[config.mk]
export PLATFORM = ihp-sg13g2
export DESIGN_NAME = ws2812_frame_streamer_flat
export DESIGN_NICKNAME = d
export VERILOG_FILES = /design/src/rtl/ws2812_frame_streamer_if.sv /design/src/rtl/ws2812_frame_streamer.sv /design/src/flat_wrapper.sv
export SDC_FILE = /design/constraint.sdc
export NUM_CORES = 1
export LEC_CHECK = 0
export ABC_AREA = 1
export BUFFER_PORTS_ARGS = -buffer_cell sg13g2_buf_2
export CORE_MARGIN = 25
export CORE_UTILIZATION = 44
export DETAILED_ROUTE_END_ITERATION = 7
export HOLD_SLACK_MARGIN = 0.06
export MAX_ROUTING_LAYER = Metal4
export PLACE_DENSITY_LB_ADDON = 0.15
export SLEW_MARGIN = 20
export SYNTH_ARGS = -nofsm -noshare
export SYNTH_HDL_FRONTEND = slang
export SYNTH_SLANG_ARGS = --single-unit
[constraint.sdc]
create_clock -name clk -period 1.2 [get_ports clk]
set_input_delay 0.06 -clock clk [delete_from_list [all_inputs] [get_ports clk]]
set_output_delay 0.06 -clock clk [all_outputs]
set_load 0.05 [all_outputs]
[src/rtl/ws2812_frame_streamer_if.sv]
`default_nettype none
// ============================================================================
// Module      : ws2812_frame_streamer_if
// Description : Control, framebuffer read and LED data signals of the streamer.
// Revision    : 1.0 - initial release
// ============================================================================
interface ws2812_frame_streamer_if #(
  parameter int ADDR_W = 6
);
  logic              start;
  logic [ADDR_W-1:0] pixel_addr;
  logic [23:0]       pixel_data;
  logic              busy;
  logic              done;
  logic              dout;

  modport master (
    output start,
    output pixel_data,
    input  pixel_addr,
    input  busy,
    input  done,
    input  dout
  );

  modport slave (
    input  start,
    input  pixel_data,
    output pixel_addr,
    output busy,
    output done,
    output dout
  );
endinterface
`default_nettype wire

[src/rtl/ws2812_frame_streamer.sv]
`default_nettype none
// ============================================================================
// Module      : ws2812_frame_streamer
// Description : Streams one frame of GRB pixels onto a WS2812 line, then latches.
// Revision    : 1.0 - initial release
// ============================================================================
module ws2812_frame_streamer #(
  parameter int NUM_PIXELS   = 64,
  parameter int T0H          = 4,
  parameter int T1H          = 8,
  parameter int T_BIT        = 15,
  parameter int LATCH_CYCLES = 1000,
  parameter int ADDR_W       = (NUM_PIXELS > 1) ? $clog2(NUM_PIXELS) : 1
) (
  input  wire logic             clk,
  input  wire logic             reset,
  ws2812_frame_streamer_if.slave bus
);

  localparam int CYC_W = (T_BIT > 2) ? $clog2(T_BIT) : 1;
  localparam int LAT_W = $clog2(LATCH_CYCLES + 1);

  localparam logic [CYC_W-1:0]  c_CYC_LAST  = CYC_W'(T_BIT - 1);
  localparam logic [CYC_W-1:0]  c_T0H       = CYC_W'(T0H);
  localparam logic [CYC_W-1:0]  c_T1H       = CYC_W'(T1H);
  localparam logic [LAT_W-1:0]  c_LAT_LAST  = LAT_W'(LATCH_CYCLES - 1);
  localparam logic [ADDR_W-1:0] c_ADDR_LAST = ADDR_W'(NUM_PIXELS - 1);
  localparam logic [ADDR_W-1:0] c_ADDR_ONE  = (NUM_PIXELS == 1) ? '0 : ADDR_W'(1);
  localparam logic [4:0]        c_BIT_LAST  = 5'd23;

  typedef enum logic [2:0] {
    ST_IDLE   = 3'd0,
    ST_FETCH0 = 3'd1,
    ST_FETCH1 = 3'd2,
    ST_SHIFT  = 3'd3,
    ST_LATCH  = 3'd4
  } state_t;

  state_t            r_state, w_state_nxt;
  logic [ADDR_W-1:0] r_addr,  w_addr_nxt;
  logic [ADDR_W-1:0] r_pix,   w_pix_nxt;
  logic [23:0]       r_shreg, w_shreg_nxt;
  logic [CYC_W-1:0]  r_cyc,   w_cyc_nxt;
  logic [4:0]        r_bit,   w_bit_nxt;
  logic [LAT_W-1:0]  r_lat,   w_lat_nxt;
  logic              r_dout,  w_dout_nxt;
  logic              r_done,  w_done_nxt;

  always_ff @(posedge clk or posedge reset) begin
    if (reset) begin
      r_state <= ST_IDLE;
      r_addr  <= '0;
      r_pix   <= '0;
      r_shreg <= '0;
      r_cyc   <= '0;
      r_bit   <= '0;
      r_lat   <= '0;
      r_dout  <= 1'b0;
      r_done  <= 1'b0;
    end else begin
      r_state <= w_state_nxt;
      r_addr  <= w_addr_nxt;
      r_pix   <= w_pix_nxt;
      r_shreg <= w_shreg_nxt;
      r_cyc   <= w_cyc_nxt;
      r_bit   <= w_bit_nxt;
      r_lat   <= w_lat_nxt;
      r_dout  <= w_dout_nxt;
      r_done  <= w_done_nxt;
    end
  end

  always_comb begin
    w_state_nxt = r_state;
    w_addr_nxt  = r_addr;
    w_pix_nxt   = r_pix;
    w_shreg_nxt = r_shreg;
    w_cyc_nxt   = r_cyc;
    w_bit_nxt   = r_bit;
    w_lat_nxt   = r_lat;
    w_done_nxt  = 1'b0;

    case (r_state)
      ST_IDLE: begin
        if (bus.start) begin
          w_addr_nxt  = '0;
          w_state_nxt = ST_FETCH0;
        end
      end
      ST_FETCH0: begin
        w_state_nxt = ST_FETCH1;
      end
      ST_FETCH1: begin
        w_shreg_nxt = bus.pixel_data;
        w_addr_nxt  = c_ADDR_ONE;
        w_pix_nxt   = '0;
        w_bit_nxt   = '0;
        w_cyc_nxt   = '0;
        w_state_nxt = ST_SHIFT;
      end
      ST_SHIFT: begin
        if (r_cyc == c_CYC_LAST) begin
          w_cyc_nxt = '0;
          if (r_bit == c_BIT_LAST) begin
            w_bit_nxt = '0;
            if (r_pix == c_ADDR_LAST) begin
              w_addr_nxt  = '0;
              w_lat_nxt   = '0;
              w_state_nxt = ST_LATCH;
            end else begin
              // The next pixel was addressed for this whole pixel, so its data is ready now.
              w_shreg_nxt = bus.pixel_data;
              w_addr_nxt  = (r_addr == c_ADDR_LAST) ? '0 : r_addr + 1'b1;
              w_pix_nxt   = r_pix + 1'b1;
            end
          end else begin
            w_shreg_nxt = {r_shreg[22:0], 1'b0};
            w_bit_nxt   = r_bit + 1'b1;
          end
        end else begin
          w_cyc_nxt = r_cyc + 1'b1;
        end
      end
      ST_LATCH: begin
        if (r_lat == c_LAT_LAST) begin
          w_lat_nxt   = '0;
          w_done_nxt  = 1'b1;
          w_state_nxt = ST_IDLE;
        end else begin
          w_lat_nxt = r_lat + 1'b1;
        end
      end
      default: begin
        w_state_nxt = ST_IDLE;
      end
    endcase

    // Computed from next-state values so the registered line tracks r_cyc exactly.
    w_dout_nxt = (w_state_nxt == ST_SHIFT) &&
                 (w_cyc_nxt < (w_shreg_nxt[23] ? c_T1H : c_T0H));
  end

  assign bus.pixel_addr = r_addr;
  assign bus.busy       = (r_state != ST_IDLE);
  assign bus.done       = r_done;
  assign bus.dout       = r_dout;

endmodule
`default_nettype wire

[src/flat_wrapper.sv]
// flat-port wrapper written by rule: the top's interface ports become plain ports
module ws2812_frame_streamer_flat 
#(
  parameter int NUM_PIXELS   = 64,
  parameter int T0H          = 4,
  parameter int T1H          = 8,
  parameter int T_BIT        = 15,
  parameter int LATCH_CYCLES = 1000,
  parameter int ADDR_W       = (NUM_PIXELS > 1) ? $clog2(NUM_PIXELS) : 1
)
  (clk, reset, bus_start, bus_pixel_data, bus_pixel_addr, bus_busy, bus_done, bus_dout);
  ws2812_frame_streamer_if #(.ADDR_W(ADDR_W)) bus_i ();
  input  wire logic clk;
  input  wire logic reset;
  input wire logic [$bits(bus_i.start)-1:0] bus_start;
  input wire logic [$bits(bus_i.pixel_data)-1:0] bus_pixel_data;
  output wire logic [$bits(bus_i.pixel_addr)-1:0] bus_pixel_addr;
  output wire logic [$bits(bus_i.busy)-1:0] bus_busy;
  output wire logic [$bits(bus_i.done)-1:0] bus_done;
  output wire logic [$bits(bus_i.dout)-1:0] bus_dout;
  assign bus_i.start = bus_start;
  assign bus_i.pixel_data = bus_pixel_data;
  assign bus_pixel_addr = bus_i.pixel_addr;
  assign bus_busy = bus_i.busy;
  assign bus_done = bus_i.done;
  assign bus_dout = bus_i.dout;
  ws2812_frame_streamer #(.NUM_PIXELS(NUM_PIXELS), .T0H(T0H), .T1H(T1H), .T_BIT(T_BIT), .LATCH_CYCLES(LATCH_CYCLES), .ADDR_W(ADDR_W)) u_core (.clk(clk), .reset(reset), .bus(bus_i));
endmodule
[ihp-sg13g2_excerpts/config.mk]
# Some lines of ihp-sg13g2/config.mk
# The design's config.mk overrides what is set with ?=.
export DONT_USE_CELLS += \
sg13g2_lgcp_1 \
sg13g2_sighold \
sg13g2_slgcp_1 \
sg13g2_dfrbp_2
export IO_PLACER_V ?= Metal2
export IO_PLACER_H ?= Metal3
export MIN_ROUTING_LAYER    ?= Metal2
export MAX_ROUTING_LAYER    ?= Metal5
[ihp-sg13g2_excerpts/tech.lef]
# Some lines of ihp-sg13g2/lef/sg13g2_tech.lef
LAYER Metal2
  TYPE ROUTING ;
  DIRECTION VERTICAL ;
  PITCH 0.48 ;
  WIDTH 0.20 ;
END Metal2
LAYER Metal3
  TYPE ROUTING ;
  DIRECTION HORIZONTAL ;
  PITCH 0.42 ;
  WIDTH 0.20 ;
END Metal3
LAYER Metal4
  TYPE ROUTING ;
  DIRECTION VERTICAL ;
  PITCH 0.48 ;
  WIDTH 0.20 ;
END Metal4
LAYER Metal5
  TYPE ROUTING ;
  DIRECTION HORIZONTAL ;
  PITCH 0.42 ;
  WIDTH 0.20 ;
END Metal5
# Some lines of ihp-sg13g2/lef/sg13g2_stdcell.lef
SITE CoreSite
  CLASS CORE ;
  SIZE 0.48 BY 3.78 ;
END CoreSite
[ihp-sg13g2_excerpts/setRC.tcl]
# Some lines of ihp-sg13g2/setRC.tcl
# Resistance in kohm and capacitance in pF, per um of wire. Final timing uses extracted values instead.
set_layer_rc -layer Metal2 -resistance 2.53519E-03 -capacitance 1.69121E-04
set_layer_rc -layer Metal3 -resistance 1.54329E-03 -capacitance 1.82832E-04
set_layer_rc -layer Metal4 -resistance 6.31424E-04 -capacitance 1.66454E-04
set_layer_rc -layer Metal5 -resistance 6.84051E-04 -capacitance 8.57431E-05
set_wire_rc -signal -resistance 2.07259E-03 -capacitance 1.73072E-04
set_wire_rc -clock -resistance 2.48603E-03 -capacitance 1.44812E-04
[ihp-sg13g2_excerpts/cells.lib]
/* Parts of the Liberty data used for synthesis and timing (excerpt, values as in the source). It
   holds, for a selection of cell families, the type with the most instances after synthesis (run
   1). It also covers part of the worst setup path after synthesis (run 1). Some of that path's arcs
   have their delay table, with only the index points near the path's slews and loads. Where several
   tables fit an arc's edges, the slowest sets its delay; tables that set no delay on this path are
   left out. The other tables are samples, cut to their first index points. Everything else is left
   out. */
/* ihp-sg13g2/lib/sg13g2_stdcell_typ_1p20V_25C.lib */
library (sg13g2_stdcell_typ_1p20V_25C) {
  delay_model : table_lookup;
  capacitive_load_unit (1,pf);
  leakage_power_unit : "1pW";
  time_unit : "1ns";
  voltage_unit : "1V";
  nom_temperature : 25;
  nom_voltage : 1.2;
  operating_conditions (sg13g2_stdcell_typ_1p20V_25C) {
    process : 1;
    temperature : 25;
    voltage : 1.2;
  }
  lu_table_template (TIMING_DELAY_7x7ds1) {
    variable_1 : input_net_transition;
    variable_2 : total_output_net_capacitance;
  }
  power_lut_template (passive_POWER_7x1ds1) {
    variable_1 : input_transition_time;
  }
  cell (sg13g2_dfrbpq_1) {
    area : 48.9888;
    cell_leakage_power : 510.516;
    pin (Q) {
      direction : "output";
      function : "IQ";
      timing () {
        related_pin : "CLK";
        timing_sense : non_unate;
        timing_type : rising_edge;
        cell_fall (TIMING_DELAY_7x7ds1) {
          index_1 ("0.0186, 0.0966");
          index_2 ("0.001, 0.0234");
          values ( \
            "0.154285, 0.209118", \
            "0.191894, 0.246853" \
          );
        }
      }
    }
    pin (CLK) {
      direction : "input";
      capacitance : 0.00276968;
      rise_capacitance : 0.00296935;
      fall_capacitance : 0.00253673;
      internal_power () {
        rise_power (passive_POWER_7x1ds1) {
          index_1 ("0.0186, 0.0966, 0.174");
          values ( \
            "0.0110468, 0.0106605, 0.0106869" \
          );
        }
      }
    }
    pin (D) {
      direction : "input";
      capacitance : 0.00141962;
      rise_capacitance : 0.00140953;
      fall_capacitance : 0.00142972;
    }
    pin (RESET_B) {
      direction : "input";
      capacitance : 0.00508666;
      rise_capacitance : 0.00509659;
      fall_capacitance : 0.00507838;
    }
    ff (IQ,IQN) {
      clear : "RESET_B'";
      clocked_on : "CLK";
      next_state : "D";
    }
  }
  cell (sg13g2_inv_1) {
    area : 5.4432;
    cell_leakage_power : 63.0032;
    pin (Y) {
      direction : "output";
      function : "!(A)";
      timing () {
        related_pin : "A";
        timing_sense : negative_unate;
        timing_type : combinational;
        cell_rise (TIMING_DELAY_7x7ds1) {
          index_1 ("0.0186, 0.0966");
          index_2 ("0.001, 0.0234, 0.039");
          values ( \
            "0.0205647, 0.0848969, 0.128137", \
            "0.0398334, 0.127379, 0.172342" \
          );
        }
      }
    }
    pin (A) {
      direction : "input";
      capacitance : 0.00286745;
      rise_capacitance : 0.0029192;
      fall_capacitance : 0.00281571;
    }
  }
  cell (sg13g2_nand2_1) {
    area : 7.2576;
    pin (Y) {
      direction : "output";
      function : "!(A*B)";
      timing () {
        related_pin : "A";
        timing_sense : negative_unate;
        timing_type : combinational;
        cell_fall (TIMING_DELAY_7x7ds1) {
          index_1 ("0.0186, 0.0966, 0.174");
          index_2 ("0.001, 0.0234");
          values ( \
            "0.0301493, 0.124142", \
            "0.0529312, 0.165599", \
            "0.0657727, 0.201198" \
          );
        }
      }
    }
    pin (A) {
      direction : "input";
      capacitance : 0.00288593;
      rise_capacitance : 0.00292764;
      fall_capacitance : 0.00284422;
    }
    pin (B) {
      direction : "input";
      capacitance : 0.00297812;
      rise_capacitance : 0.00309603;
      fall_capacitance : 0.0028602;
    }
  }
  cell (sg13g2_nand3_1) {
    area : 9.072;
    cell_leakage_power : 87.1848;
    pin (Y) {
      direction : "output";
      function : "!(A*B*C)";
    }
    pin (A) {
      direction : "input";
      capacitance : 0.00287977;
      rise_capacitance : 0.00291574;
      fall_capacitance : 0.0028438;
    }
    pin (B) {
      direction : "input";
      capacitance : 0.00300949;
      rise_capacitance : 0.00311491;
      fall_capacitance : 0.00290407;
    }
    pin (C) {
      direction : "input";
      capacitance : 0.00297917;
      rise_capacitance : 0.00310025;
      fall_capacitance : 0.00285809;
    }
  }
  cell (sg13g2_nand3b_1) {
    area : 12.7008;
    pin (Y) {
      direction : "output";
      function : "!(!A_N*B*C)";
      timing () {
        related_pin : "A_N";
        timing_sense : positive_unate;
        timing_type : combinational;
        cell_fall (TIMING_DELAY_7x7ds1) {
          index_1 ("0.0186, 0.0966");
          index_2 ("0.039, 0.0648");
          values ( \
            "0.307378, 0.461502", \
            "0.339225, 0.493611" \
          );
        }
      }
    }
    pin (A_N) {
      direction : "input";
      capacitance : 0.00222256;
      rise_capacitance : 0.00225252;
      fall_capacitance : 0.00219259;
    }
    pin (B) {
      direction : "input";
      capacitance : 0.00297309;
      rise_capacitance : 0.00307879;
      fall_capacitance : 0.00286738;
    }
    pin (C) {
      direction : "input";
      capacitance : 0.00298984;
      rise_capacitance : 0.00311115;
      fall_capacitance : 0.00286853;
    }
  }
  cell (sg13g2_nor2_1) {
    area : 7.2576;
    cell_leakage_power : 82.9235;
    pin (Y) {
      direction : "output";
      function : "!(A+B)";
    }
    pin (A) {
      direction : "input";
      capacitance : 0.00304068;
      rise_capacitance : 0.00301218;
      fall_capacitance : 0.00306918;
    }
    pin (B) {
      direction : "input";
      capacitance : 0.00291906;
      rise_capacitance : 0.00299277;
      fall_capacitance : 0.00284534;
    }
  }
  cell (sg13g2_nor2b_1) {
    area : 9.072;
    pin (Y) {
      direction : "output";
      function : "!(A+!B_N)";
      timing () {
        related_pin : "A";
        timing_sense : negative_unate;
        timing_type : combinational;
        cell_rise (TIMING_DELAY_7x7ds1) {
          index_1 ("0.174, 0.3294, 0.6408");
          index_2 ("0.001, 0.0234, 0.039");
          values ( \
            "0.0706163, 0.236802, 0.328509", \
            "0.0874777, 0.29499, 0.396034", \
            "0.110197, 0.382883, 0.507566" \
          );
        }
      }
    }
    pin (A) {
      direction : "input";
      capacitance : 0.00292348;
      rise_capacitance : 0.00299738;
      fall_capacitance : 0.00284958;
    }
    pin (B_N) {
      direction : "input";
      capacitance : 0.00226593;
      rise_capacitance : 0.00229613;
      fall_capacitance : 0.00223574;
    }
  }
  cell (sg13g2_o21ai_1) {
    area : 9.072;
    cell_leakage_power : 126.64;
    pin (Y) {
      direction : "output";
      function : "!((A1+A2)*B1)";
      timing () {
        related_pin : "A2";
        timing_sense : negative_unate;
        timing_type : combinational;
        cell_fall (TIMING_DELAY_7x7ds1) {
          index_1 ("0.0966, 0.174, 0.3294");
          index_2 ("0.001, 0.0234");
          values ( \
            "0.0625656, 0.168741", \
            "0.0752713, 0.197652", \
            "0.0903018, 0.244209" \
          );
        }
      }
      timing () {
        related_pin : "B1";
        timing_sense : negative_unate;
        timing_type : combinational;
        when : "(!A1 * A2)";
        cell_rise (TIMING_DELAY_7x7ds1) {
          index_1 ("0.0186, 0.0966");
          index_2 ("0.001, 0.0234");
          values ( \
            "0.0262113, 0.103863", \
            "0.049992, 0.147256" \
          );
        }
      }
    }
    pin (A1) {
      direction : "input";
      capacitance : 0.00337155;
      rise_capacitance : 0.00346418;
      fall_capacitance : 0.00327892;
    }
    pin (A2) {
      direction : "input";
      capacitance : 0.0033406;
      rise_capacitance : 0.00352754;
      fall_capacitance : 0.00315366;
    }
    pin (B1) {
      direction : "input";
      capacitance : 0.00320963;
      rise_capacitance : 0.00329962;
      fall_capacitance : 0.00311964;
    }
  }
}
---- Word-level counts from Yosys, hierarchy flattened ----
Index checks and enable logic that the tools add are counted.
cells by class
  add/subtract/negate cells ............... 5
  magnitude comparators ................... 1
  equality and inequality tests ........... 16
  multiplexer cells ....................... 33
  reductions and logical operators ........ 11
operator list
  cell                   number
  $mux 24                3
  $mux 6                 8
  $pmux 24 s2            1
  $mux 10                4
  $pmux 10 s2            1
  $pmux 6 s3             1
  $mux 3                 5
  $pmux 3 s5             1
  $add 6x1->6 const B    2
  $eq 6x6->1 const B     2
  $pmux 6 s2             1
  $reduce_and 4->1       3
  $add 10x1->10 const B  1
  $eq 10x10->1 const B   1
  $mux 5                 2
  $pmux 5 s2             1
  $eq 3x2->1 const B     3
  $mux 4                 2
  $pmux 4 s2             1
  $ne 2x1->1 const B     3
  $reduce_bool 3->1      2
  $add 5x1->5 const B    1
  $eq 5x5->1 const B     1
  $add 4x1->4 const B    1
  12 further kinds       15
word-level totals
  register bits ........................... 60
  bits of input ports ..................... 27
  word-level logic and storage cells ...... 76

---- Longest topological paths before layout ----
Gate-level depths: netlist (run 1).
  depth after elaboration ................. 8
  depth in mapped cells ................... 12

---- Worst setup path after synthesis (run 1) ----
OpenSTA, ideal clock, no wires.
  path kind ............................... flip-flop to flip-flop
  from .................................... register u_core.r_state[0]
  to ...................................... register u_core.r_addr[0] (netlist: u_core.bus.pixel_addr[0])
  library setup time ...................... 122 ps
  arrival time ............................ 1,116 ps
  setup slack ............................. -38 ps
  stages on the path, launching flop included .. 8
  period minus slack after synthesis ...... 1,238 ps
  cell sequence ........................... dfrbpq_1 > nand3b_1 > nor2b_1 > o21ai_1 > inv_1 > nand2_1 > o21ai_1 > nand2b_1
on the way
  longest elaborated chain between the ends .. 3
RTL lines
  element                                        RTL line                     source
  start, declared                                ws2812_frame_streamer.sv:39  state_t r_state, w_state_nxt;
  start signal, assigned                         ws2812_frame_streamer.sv:61  r_state <= w_state_nxt;
  $eq 3x2->1 or $logic_not 3->1 (tied branches)  ws2812_frame_streamer.sv:83  case (r_state)
  $ne 2x1->1 (no line) (tied with other cells)   n/a
  $reduce_and 4->1 (no line)                     n/a
  end signal, assigned                           ws2812_frame_streamer.sv:62  r_addr <= w_addr_nxt;
  end, declared                                  ws2812_frame_streamer.sv:40  logic [ADDR_W-1:0] r_addr, w_addr_nxt;
Several ways; a longest one is shown, not always the timed one.
A chain may end at the register's enable or synchronous reset.

---- Final worst setup path (run 1) ----
  from .................................... register u_core.r_pix[0]
  to ...................................... register u_core.r_addr[5] (netlist: u_core.bus.pixel_addr[5])
on the way
  longest elaborated chain between the ends .. 5
RTL lines
  element                 RTL line                      source
  start, declared         ws2812_frame_streamer.sv:41   logic [ADDR_W-1:0] r_pix, w_pix_nxt;
  start signal, assigned  ws2812_frame_streamer.sv:63   r_pix <= w_pix_nxt;
  $eq 6x6->1              ws2812_frame_streamer.sv:106  if (r_pix == c_ADDR_LAST) begin
  $mux 6                  ws2812_frame_streamer.sv:106
  $mux 6                  ws2812_frame_streamer.sv:104  if (r_bit == c_BIT_LAST) begin
  $mux 6                  ws2812_frame_streamer.sv:102  if (r_cyc == c_CYC_LAST) begin
  $pmux 6 s3              ws2812_frame_streamer.sv:83
No other way between the ends. The select of a mux whose other input is x is not followed.

---- Cells and area after synthesis (run 1), for the excerpt's cell types ----
cells by type
  cell              number  total area (um^2)
  nand3_1           72      653.2
  nand2_1           61      442.7
  dfrbpq_1          60      2,939.3
  inv_1             45      244.9
  nor2_1            28      203.2
  o21ai_1           21      190.5
  nor2b_1           4       36.3
  nand3b_1          2       25.4
  other types (18)  66      669.5
  total             359     5,405.1

---- Slew, load and delay along the worst setup path after synthesis (run 1) ----
OpenSTA, ideal clock, no wires.
start of the path
  path kind ............................... flip-flop to flip-flop
  clock arrival at the launching flip-flop .. 0.0000 ns
arcs
  cell      arc       transitions   input slew (ns)  output load (pF)  arc delay (ns)
  dfrbpq_1  CLK to Q  rise to fall  0.0000           0.0193            0.1900
  nand3b_1  A_N to Y  fall to fall  0.0668           0.0528            0.4099
  nor2b_1   A to Y    fall to rise  0.4484           0.0058            0.1460
  o21ai_1   A2 to Y   rise to fall  0.1302           0.0116            0.1216
  inv_1     A to Y    fall to rise  0.0911           0.0092            0.0700
  nand2_1   A to Y    rise to fall  0.0580           0.0062            0.0655
  o21ai_1   B1 to Y   fall to rise  0.0776           0.0031            0.0531
  nand2b_1  B to Y    rise to fall  0.0864           0.0014            0.0601
end of the path
  arrival time ............................ 1.1161 ns
  data required time ...................... 1.0783 ns
  setup slack ............................. -0.0378 ns

==> results by group, run 1 <==
STA
  – Crit share post-route: 94.9%
  – Final period demand of the worst path: 1140 ps
  – RSZ-0062 raised after global routing: true
  – Worst slew margin: 89.3%
  – Least-Margin Pin Slew: 267 ps
  – Clock Skews: 8.27 ps
  – Final-report max-slew violation count: 0
  – Endpoints failing setup: 0
  – Final hold slack: 290 ps
  – Max-fanout violation count: 1
  – Final hold vios: 0
  – Fmax: 0.878 GHz

Synthesis
  – Post-Synthesis Cells: 359
  – Yosys reg bits: 60
  – Synthesized Nets: 386
  – Area of the mapped netlist: 5410 um2
  – Cell taking the most area after synthesis: dfrbpq_1
  – Avg Inst Size Synth: 15.1 um2
  – Ys Warns: 1
  – Most used DFF post-synth: dfrbpq_1
  – Sequential share of the synthesized area: 54.4%
  – Most common cell in the synthesized netlist: nand3_1
  – Unique masters post-synth: 26
  – Top-area cell type share of the netlist area: 54.4%
  – Top cells by count, synth: nand3_1 (72), nand2_1 (61), dfrbpq_1 (60), inv_1 (45), nor2_1 (28)
  – Top cells by area, synth: dfrbpq_1 (54%), nand3_1 (12%), nand2_1 (8.2%)

Drt
  – Drt pass-1 iters: 4
  – Post-DR wirelength/cell: 21.1 um
  – Via count: 2811
  – Post-Route WL: 10900 um
  – Routed length on Metal3: 4790 um
  – Drt initial violations: 158
  – Metal2 wire length: 5930 um
  – Routed vias/inst: 5.44
  – Antenna Nets Post-Route: 0
  – Metal4 WL: 172 um
  – Drt drc: 0

Final layout
  – Total Nets Final: 531
  – Layout cell share with drive strength beyond 1: 22.1%
  – # fillers: 624
  – P&R area growth vs syn: 35.9%
  – Final Cell Area: 7350 um2
  – Diode count: 0

Worst setup path
  – Startpoint types: flop
  – WP data required: 1420 ps
  – CP Class: reg2reg
  – Crit Path Max Fanout: 4
  – Setup crit end kind: flop
  – WP data arrival: 1360 ps

Floorplanning
  – IO Pins: 36
  – Die area: 25900 um2
  – Initial Utilization: 46.5%
  – Tapcells: 0
  – Num rows: 28
  – Die width: 161 um
  – Core Area: 11600 um2
  – Die Ht: 161 um

Placed design
  – Placed instance area: 6060 um2
  – Hpwl dp: 7460 um
  – Port bufs: 35
  – RePlAce Congestion: 0.618

Clock tree
  – CTS H-tree depth: 4
  – Worst-Skew Late Latency: 340 ps
  – Clock Path Buffers: 2
  – CTS buffer count: 17
  – Root buffer cell: buf_4
  – CTS tree: done
  – Clock Sinks: 60
  – CTS clk-pin slew, worst paths: 30 ps

Global routing
  – Gr usage total: 8.02%
  – First-pass GRT wire length: 17300 um
  – Vias in the first global route: 2982
  – GR Overflow Total: 0
  – Largest net degree at the start of global routing: 17
  – Antenna violations before repair: 0

Flow run
  – Max Cap Violations: 0

Pwr
  – LEAKAGE: 0.314 uW
  – Max IR drop VDD: 6.28 mV
  – Power Dens Cells: 621 nW/um2

Min path
  – Worst min path class: in2reg

Outcome
  – Outcome: finished, violations left
  – Failing checks: fanout limit
==> placed cells by master, fill, tap and decap left out, drive strengths merged <==
cell,n
a21o,1
a21oi,17
a22oi,1
and2,2
buf,138
dfrbpq,60
dlygate4sd3,26
inv,51
nand2,67
nand2b,8
nand3,72
nand3b,2
nand4,5
nor2,31
nor2b,5
nor3,7
o21ai,21
or2,1
xnor2,2
==> final timing paths <==
check | startpoint | end | slack [ps] | cells after the start
setup / recovery | u_core.r_pix[0]$_DFFE_PP0P_ | u_core.bus.pixel_addr[5]$_DFFE_PP0P_ | 60 | 11
hold / removal | bus_pixel_data[0] | u_core.r_shreg[0]$_DFFE_PP0P_ | 290 | 4
setup reg to reg | u_core.r_pix[0]$_DFFE_PP0P_ | u_core.bus.pixel_addr[5]$_DFFE_PP0P_ | 60 | 11
hold reg to reg | u_core.bus.pixel_addr[5]$_DFFE_PP0P_ | u_core.bus.pixel_addr[5]$_DFFE_PP0P_ | 290 | 1
max in group asynchronous | reset | u_core.r_shreg[16]$_DFFE_PP0P_ | 440 | 5
min in group asynchronous | reset | u_core.r_state[2]$_DFF_PP0_ | 370 | 3
==> routing by layer <==
layer	track usage [%]	up-vias	share of wire (%)
Metal5	-	-	0
Metal4	0	0	1.6
Metal3	9.52	34	44
Metal2	14.1	1251	54
Metal1	-	1526	-
==> sequential cells by signal (all words and copies together), names as in the netlist <==
name	count
u_core.r_shreg	24
u_core.r_lat	10
u_core.bus.pixel_addr	6
u_core.r_pix	6
u_core.r_bit	5
u_core.r_cyc	4
u_core.r_state	3
u_core.bus.done	1
u_core.bus.dout	1
==> power breakdown <==
group / internal (uW) / total [uW] / switching [uW]
Combinational: 85.5 / 138 / 52.5
Clock: 1120 / 1730 / 614
Sequential: 2680 / 2690 / 11.9
==> cell type report <==
| type | instances | area, um2 | share of cell area (%) |
|---|---|---|---|
| flip-flops and latches | 60 | 2950 | 40.2 |
| multi-input cells | 242 | 2160 | 29.4 |
| repair buffers | 136 | 1470 | 20.0 |
| clock buffers | 28 | 472 | 6.42 |
| inverters | 47 | 278 | 3.78 |
| clock inverters | 4 | 21.8 | 0.296 |
==> logic make-up after synthesis <==
logic type	Yosys count	share of synthesized area, %
xor gates and xnor gates	2	0.537
DFF	60	54.4
buffers and inverters	57	6.92
AOI/OAI and AO/OA	40	6.81
and+or+nand+nor	200	31.4
==> critical path, stage by stage (launching register included) <==
cell and delay, ps:
dfrbpq_2 190, nand3_1 130, nor2_2 110, nand3_1 110, buf_1 100, nand2_1 60
buf_2 90, nor2_2 50, inv_2 50, nor2_1 40, nor2_1 50, a21oi_1 40
==> repair_timing <==
item / in CTS / in global routing
hold endpoints to repair: 28 / 0
hold buffers: 26 / 0
setup buffers: 0 / 22
endpoints found under the setup margin: 5 / 43
pin swaps: 0 / 14
gates resized for setup: 2 / 44
==> stage by stage <==
stage                     TNS (ps)  setup WS, ps  cells  util [%]  power (uW)
final                            0          61.1    517      63.1        4560
after floorplan              -26.4         -26.4    359         -        2750
after CTS                        0          4.16    495      60.0        4600
after global placement       -8.24         -8.24    437      52.1        2800
after global routing          -326         -52.3    517      63.1        4710
after detailed placement     -17.5         -9.08    437      52.1        2800
(Power assumes the default switching activity.)
==> run 2: changes to the inputs <==
--- a/config.mk
+++ b/config.mk
@@ -5,10 +5,10 @@
 export SDC_FILE = /design/constraint.sdc
 export NUM_CORES = 1
 export LEC_CHECK = 0
-export ABC_AREA = 1
 export BUFFER_PORTS_ARGS = -buffer_cell sg13g2_buf_2
 export CORE_MARGIN = 25
 export CORE_UTILIZATION = 44
+export CTS_CLUSTER_SIZE = 8
 export DETAILED_ROUTE_END_ITERATION = 7
 export HOLD_SLACK_MARGIN = 0.06
 export MAX_ROUTING_LAYER = Metal4
==> results by group, run 2 <==
Global routing
  – First-pass GRT wire length: 19200 um (was 17300 um)
  – Antenna violations before repair: 0 (unchanged)
  – GR Overflow Total: 0 (unchanged)
  – Vias in the first global route: 3235 (was 2982)
  – Largest net degree at the start of global routing: 17 (unchanged)
  – Gr usage total: 8.62% (was 8.02%)

Drt
  – Post-DR wirelength/cell: 23.3 um (was 21.1 um)
  – Drt pass-1 iters: 6 (was 4)
  – Metal4 WL: 361 um (was 172 um)
  – Metal2 wire length: 6550 um (was 5930 um)
  – Routed vias/inst: 5.99 (was 5.44)
  – Via count: 3143 (was 2811)
  – Drt drc: 0 (unchanged)
  – Antenna Nets Post-Route: 0 (unchanged)
  – Post-Route WL: 12200 um (was 10900 um)
  – Drt initial violations: 189 (was 158)
  – Routed length on Metal3: 5320 um (was 4790 um)

STA
  – Worst slew margin: 89.9% (was 89.3%)
  – Final period demand of the worst path: 1220 ps (was 1140 ps)
  – Max-fanout violation count: 1 (unchanged)
  – Least-Margin Pin Slew: 252 ps (was 267 ps)
  – Crit share post-route: 101% (was 94.9%)
  – Final hold vios: 0 (unchanged)
  – Clock Skews: 5.79 ps (was 8.27 ps)
  – Fmax: 0.822 GHz (was 0.878 GHz)
  – Setup TNS: -34.9 ps (was 0 ps)
  – RSZ-0062 raised after global routing: true (unchanged)
  – Setup WS post-layout: -16.6 ps (was 61.1 ps)
  – Final-report max-slew violation count: 0 (unchanged)
  – Endpoints failing setup: 4 (was 0)

Synthesis
  – Most used DFF post-synth: dfrbpq_1 (unchanged)
  – Sequential share of the synthesized area: 50.6% (was 54.4%)
  – Top cells by count, synth: o21ai_1 (74), dfrbpq_1 (60), nand2_1 (47), nand3_1 (40), nor2_1 (21) (was nand3_1 (72), nand2_1 (61), dfrbpq_1 (60), inv_1 (45), nor2_1 (28))
  – Avg Inst Size Synth: 15.7 um2 (was 15.1 um2)
  – Top cells by area, synth: dfrbpq_1 (51%), o21ai_1 (12%), nand3_1 (6.2%) (was dfrbpq_1 (54%), nand3_1 (12%), nand2_1 (8.2%))
  – Yosys reg bits: 60 (unchanged)
  – Post-Synthesis Cells: 371 (was 359)
  – Cell taking the most area after synthesis: dfrbpq_1 (unchanged)
  – Top-area cell type share of the netlist area: 50.6% (was 54.4%)
  – Area of the mapped netlist: 5810 um2 (was 5410 um2)
  – Most common cell in the synthesized netlist: o21ai_1 (was nand3_1)
  – Ys Warns: 1 (unchanged)
  – Synthesized Nets: 398 (was 386)
  – Unique masters post-synth: 33 (was 26)

Worst setup path
  – Setup crit end kind: flop (unchanged)
  – Startpoint types: flop (unchanged)
  – CP Class: reg2reg (unchanged)
  – Worst r2r src: u_core.r_bit[1]$_DFFE_PP0P_ (was u_core.r_pix[0]$_DFFE_PP0P_)
  – Critical path origin: u_core.r_bit[1]$_DFFE_PP0P_ (was u_core.r_pix[0]$_DFFE_PP0P_)
  – WP data required: 1410 ps (was 1420 ps)
  – WP data arrival: 1430 ps (was 1360 ps)
  – Crit Path Max Fanout: 7 (was 4)

Floorplanning
  – Die area: 27200 um2 (was 25900 um2)
  – Die width: 165 um (was 161 um)
  – Tapcells: 0 (unchanged)
  – Die Ht: 165 um (was 161 um)
  – IO Pins: 36 (unchanged)
  – Num rows: 30 (was 28)
  – Initial Utilization: 44.8% (was 46.5%)
  – Core Area: 13000 um2 (was 11600 um2)

Clock tree
  – CTS clk-pin slew, worst paths: 30 ps (about the same)
  – Clock Path Buffers: 2 (unchanged)
  – CTS H-tree depth: 4 (unchanged)
  – CTS tree: done (unchanged)
  – Worst-Skew Late Latency: 330 ps (was 340 ps)
  – CTS buffer count: 17 (unchanged)
  – Root buffer cell: buf_4 (unchanged)
  – Clock Sinks: 60 (unchanged)

Placed design
  – Hpwl dp: 8780 um (was 7460 um)
  – Placed instance area: 6540 um2 (was 6060 um2)
  – Port bufs: 35 (unchanged)
  – RePlAce Congestion: 0.571 (was 0.618)

Outcome
  – Outcome: finished, violations left (unchanged)
  – Failing checks: fanout limit, setup timing (was fanout limit)

Pwr
  – LEAKAGE: 0.377 uW (was 0.314 uW)
  – Max IR drop VDD: 8.77 mV (was 6.28 mV)
  – Design Power: 6080 uW (was 4560 uW)
  – Power Dens Cells: 790 nW/um2 (was 621 nW/um2)

Final layout
  – Layout cell share with drive strength beyond 1: 20.2% (was 22.1%)
  – Commonest non-fill, non-tap cell in the layout: o21ai_1 (was nand3_1)
  – Final Cell Area: 7700 um2 (was 7350 um2)
  – Total Nets Final: 550 (was 531)
  – Post-route core utilization: 59.5% (was 63.1%)
  – Most frequent cells in the layout: o21ai_1 (74), buf_1 (62), dfrbpq_1 (55) (was nand3_1 (72), buf_1 (65), nand2_1 (57))
  – Top flop regs: u_core.r_shreg x24, u_core.r_lat x10 (unchanged)
  – Largest register by flop count: u_core.r_shreg (unchanged)
  – Largest register FFs: 24 (unchanged)
  – P&R area growth vs syn: 32.6% (was 35.9%)
  – Diode count: 0 (unchanged)

Flow run
  – Max Cap Violations: 0 (unchanged)

Min path
  – HP Start: bus_pixel_data[19] (was bus_pixel_data[0])
  – Worst min path class: in2reg (unchanged)
-- run 2: kinds of logic after synthesis --
kind of cell	share of synthesized area [%]
XOR/XNOR	0.999
AO/OA/AOI/OAI	16.1
flip-flops	50.6
AND/OR/NAND/NOR	26.9
multiplexers	0.937
buffers and inverters	4.47
-- run 2: cell type report --
class,count,area [um2]
repair buffers,154,1630
clock buffers,17,392
fillers,727,5250
multi-input cells,280,2650
inverters,10,56.2
flip-flops and latches,60,2950
clock inverters,4,21.8
-- run 2: report_power, final --
part	total [uW]	internal (uW)	switching (uW)
clock	1570	1010	562
sequential	3650	3440	209
combinational	858	403	454
-- run 2: final timing paths --
check / endpoint / slack [ps] / cells past startpoint
min reg2reg: u_core.bus.pixel_addr[5]$_DFFE_PP0P_ / 300 / 1
min in group asynchronous: u_core.r_cyc[3]$_DFF_PP0_ / 400 / 3
max in group asynchronous: u_core.r_shreg[14]$_DFFE_PP0P_ / 410 / 5
min: u_core.r_shreg[19]$_DFFE_PP0P_ / 290 / 4
max reg2reg: u_core.r_shreg[3]$_DFFE_PP0P_ / -20 / 7
max: u_core.r_shreg[3]$_DFFE_PP0P_ / -20 / 7
-- run 2: per-layer routing --
metal / GRT usage, % / vias to the layer above / share of wire (%)
Metal5: - / - / 0
Metal4: 0 / 0 / 3.0
Metal3: 10.3 / 69 / 44
Metal2: 15.1 / 1407 / 54
Metal1: - / 1667 / -
-- run 2: timing repair --
action,CTS,global route
pin swaps,4,31
cloned,0,0
resized for setup,9,23
hold buffers,26,0
endpoints found under the setup margin,24,46
setup buffers,5,15
hold endpoints to repair,30,0
-- run 2: stage by stage --
stage               hold slack [ps]  cells  worst slack [ps]
floorplan                       165    371              24.1
finish                          290    525             -16.6
detailed placement              250    459             -28.8
global route                    271    525             -52.4
global placement                239    459             -15.9
CTS                             274    511              3.32
-- run 2: critical path, cell delays in order, from the launching register on --
cell      delay, ps
dfrbpq_1        200
and3_1          140
nand4_1         180
nor3_2          210
buf_8           150
buf_2           100
o21ai_1          70
nand3_1          50
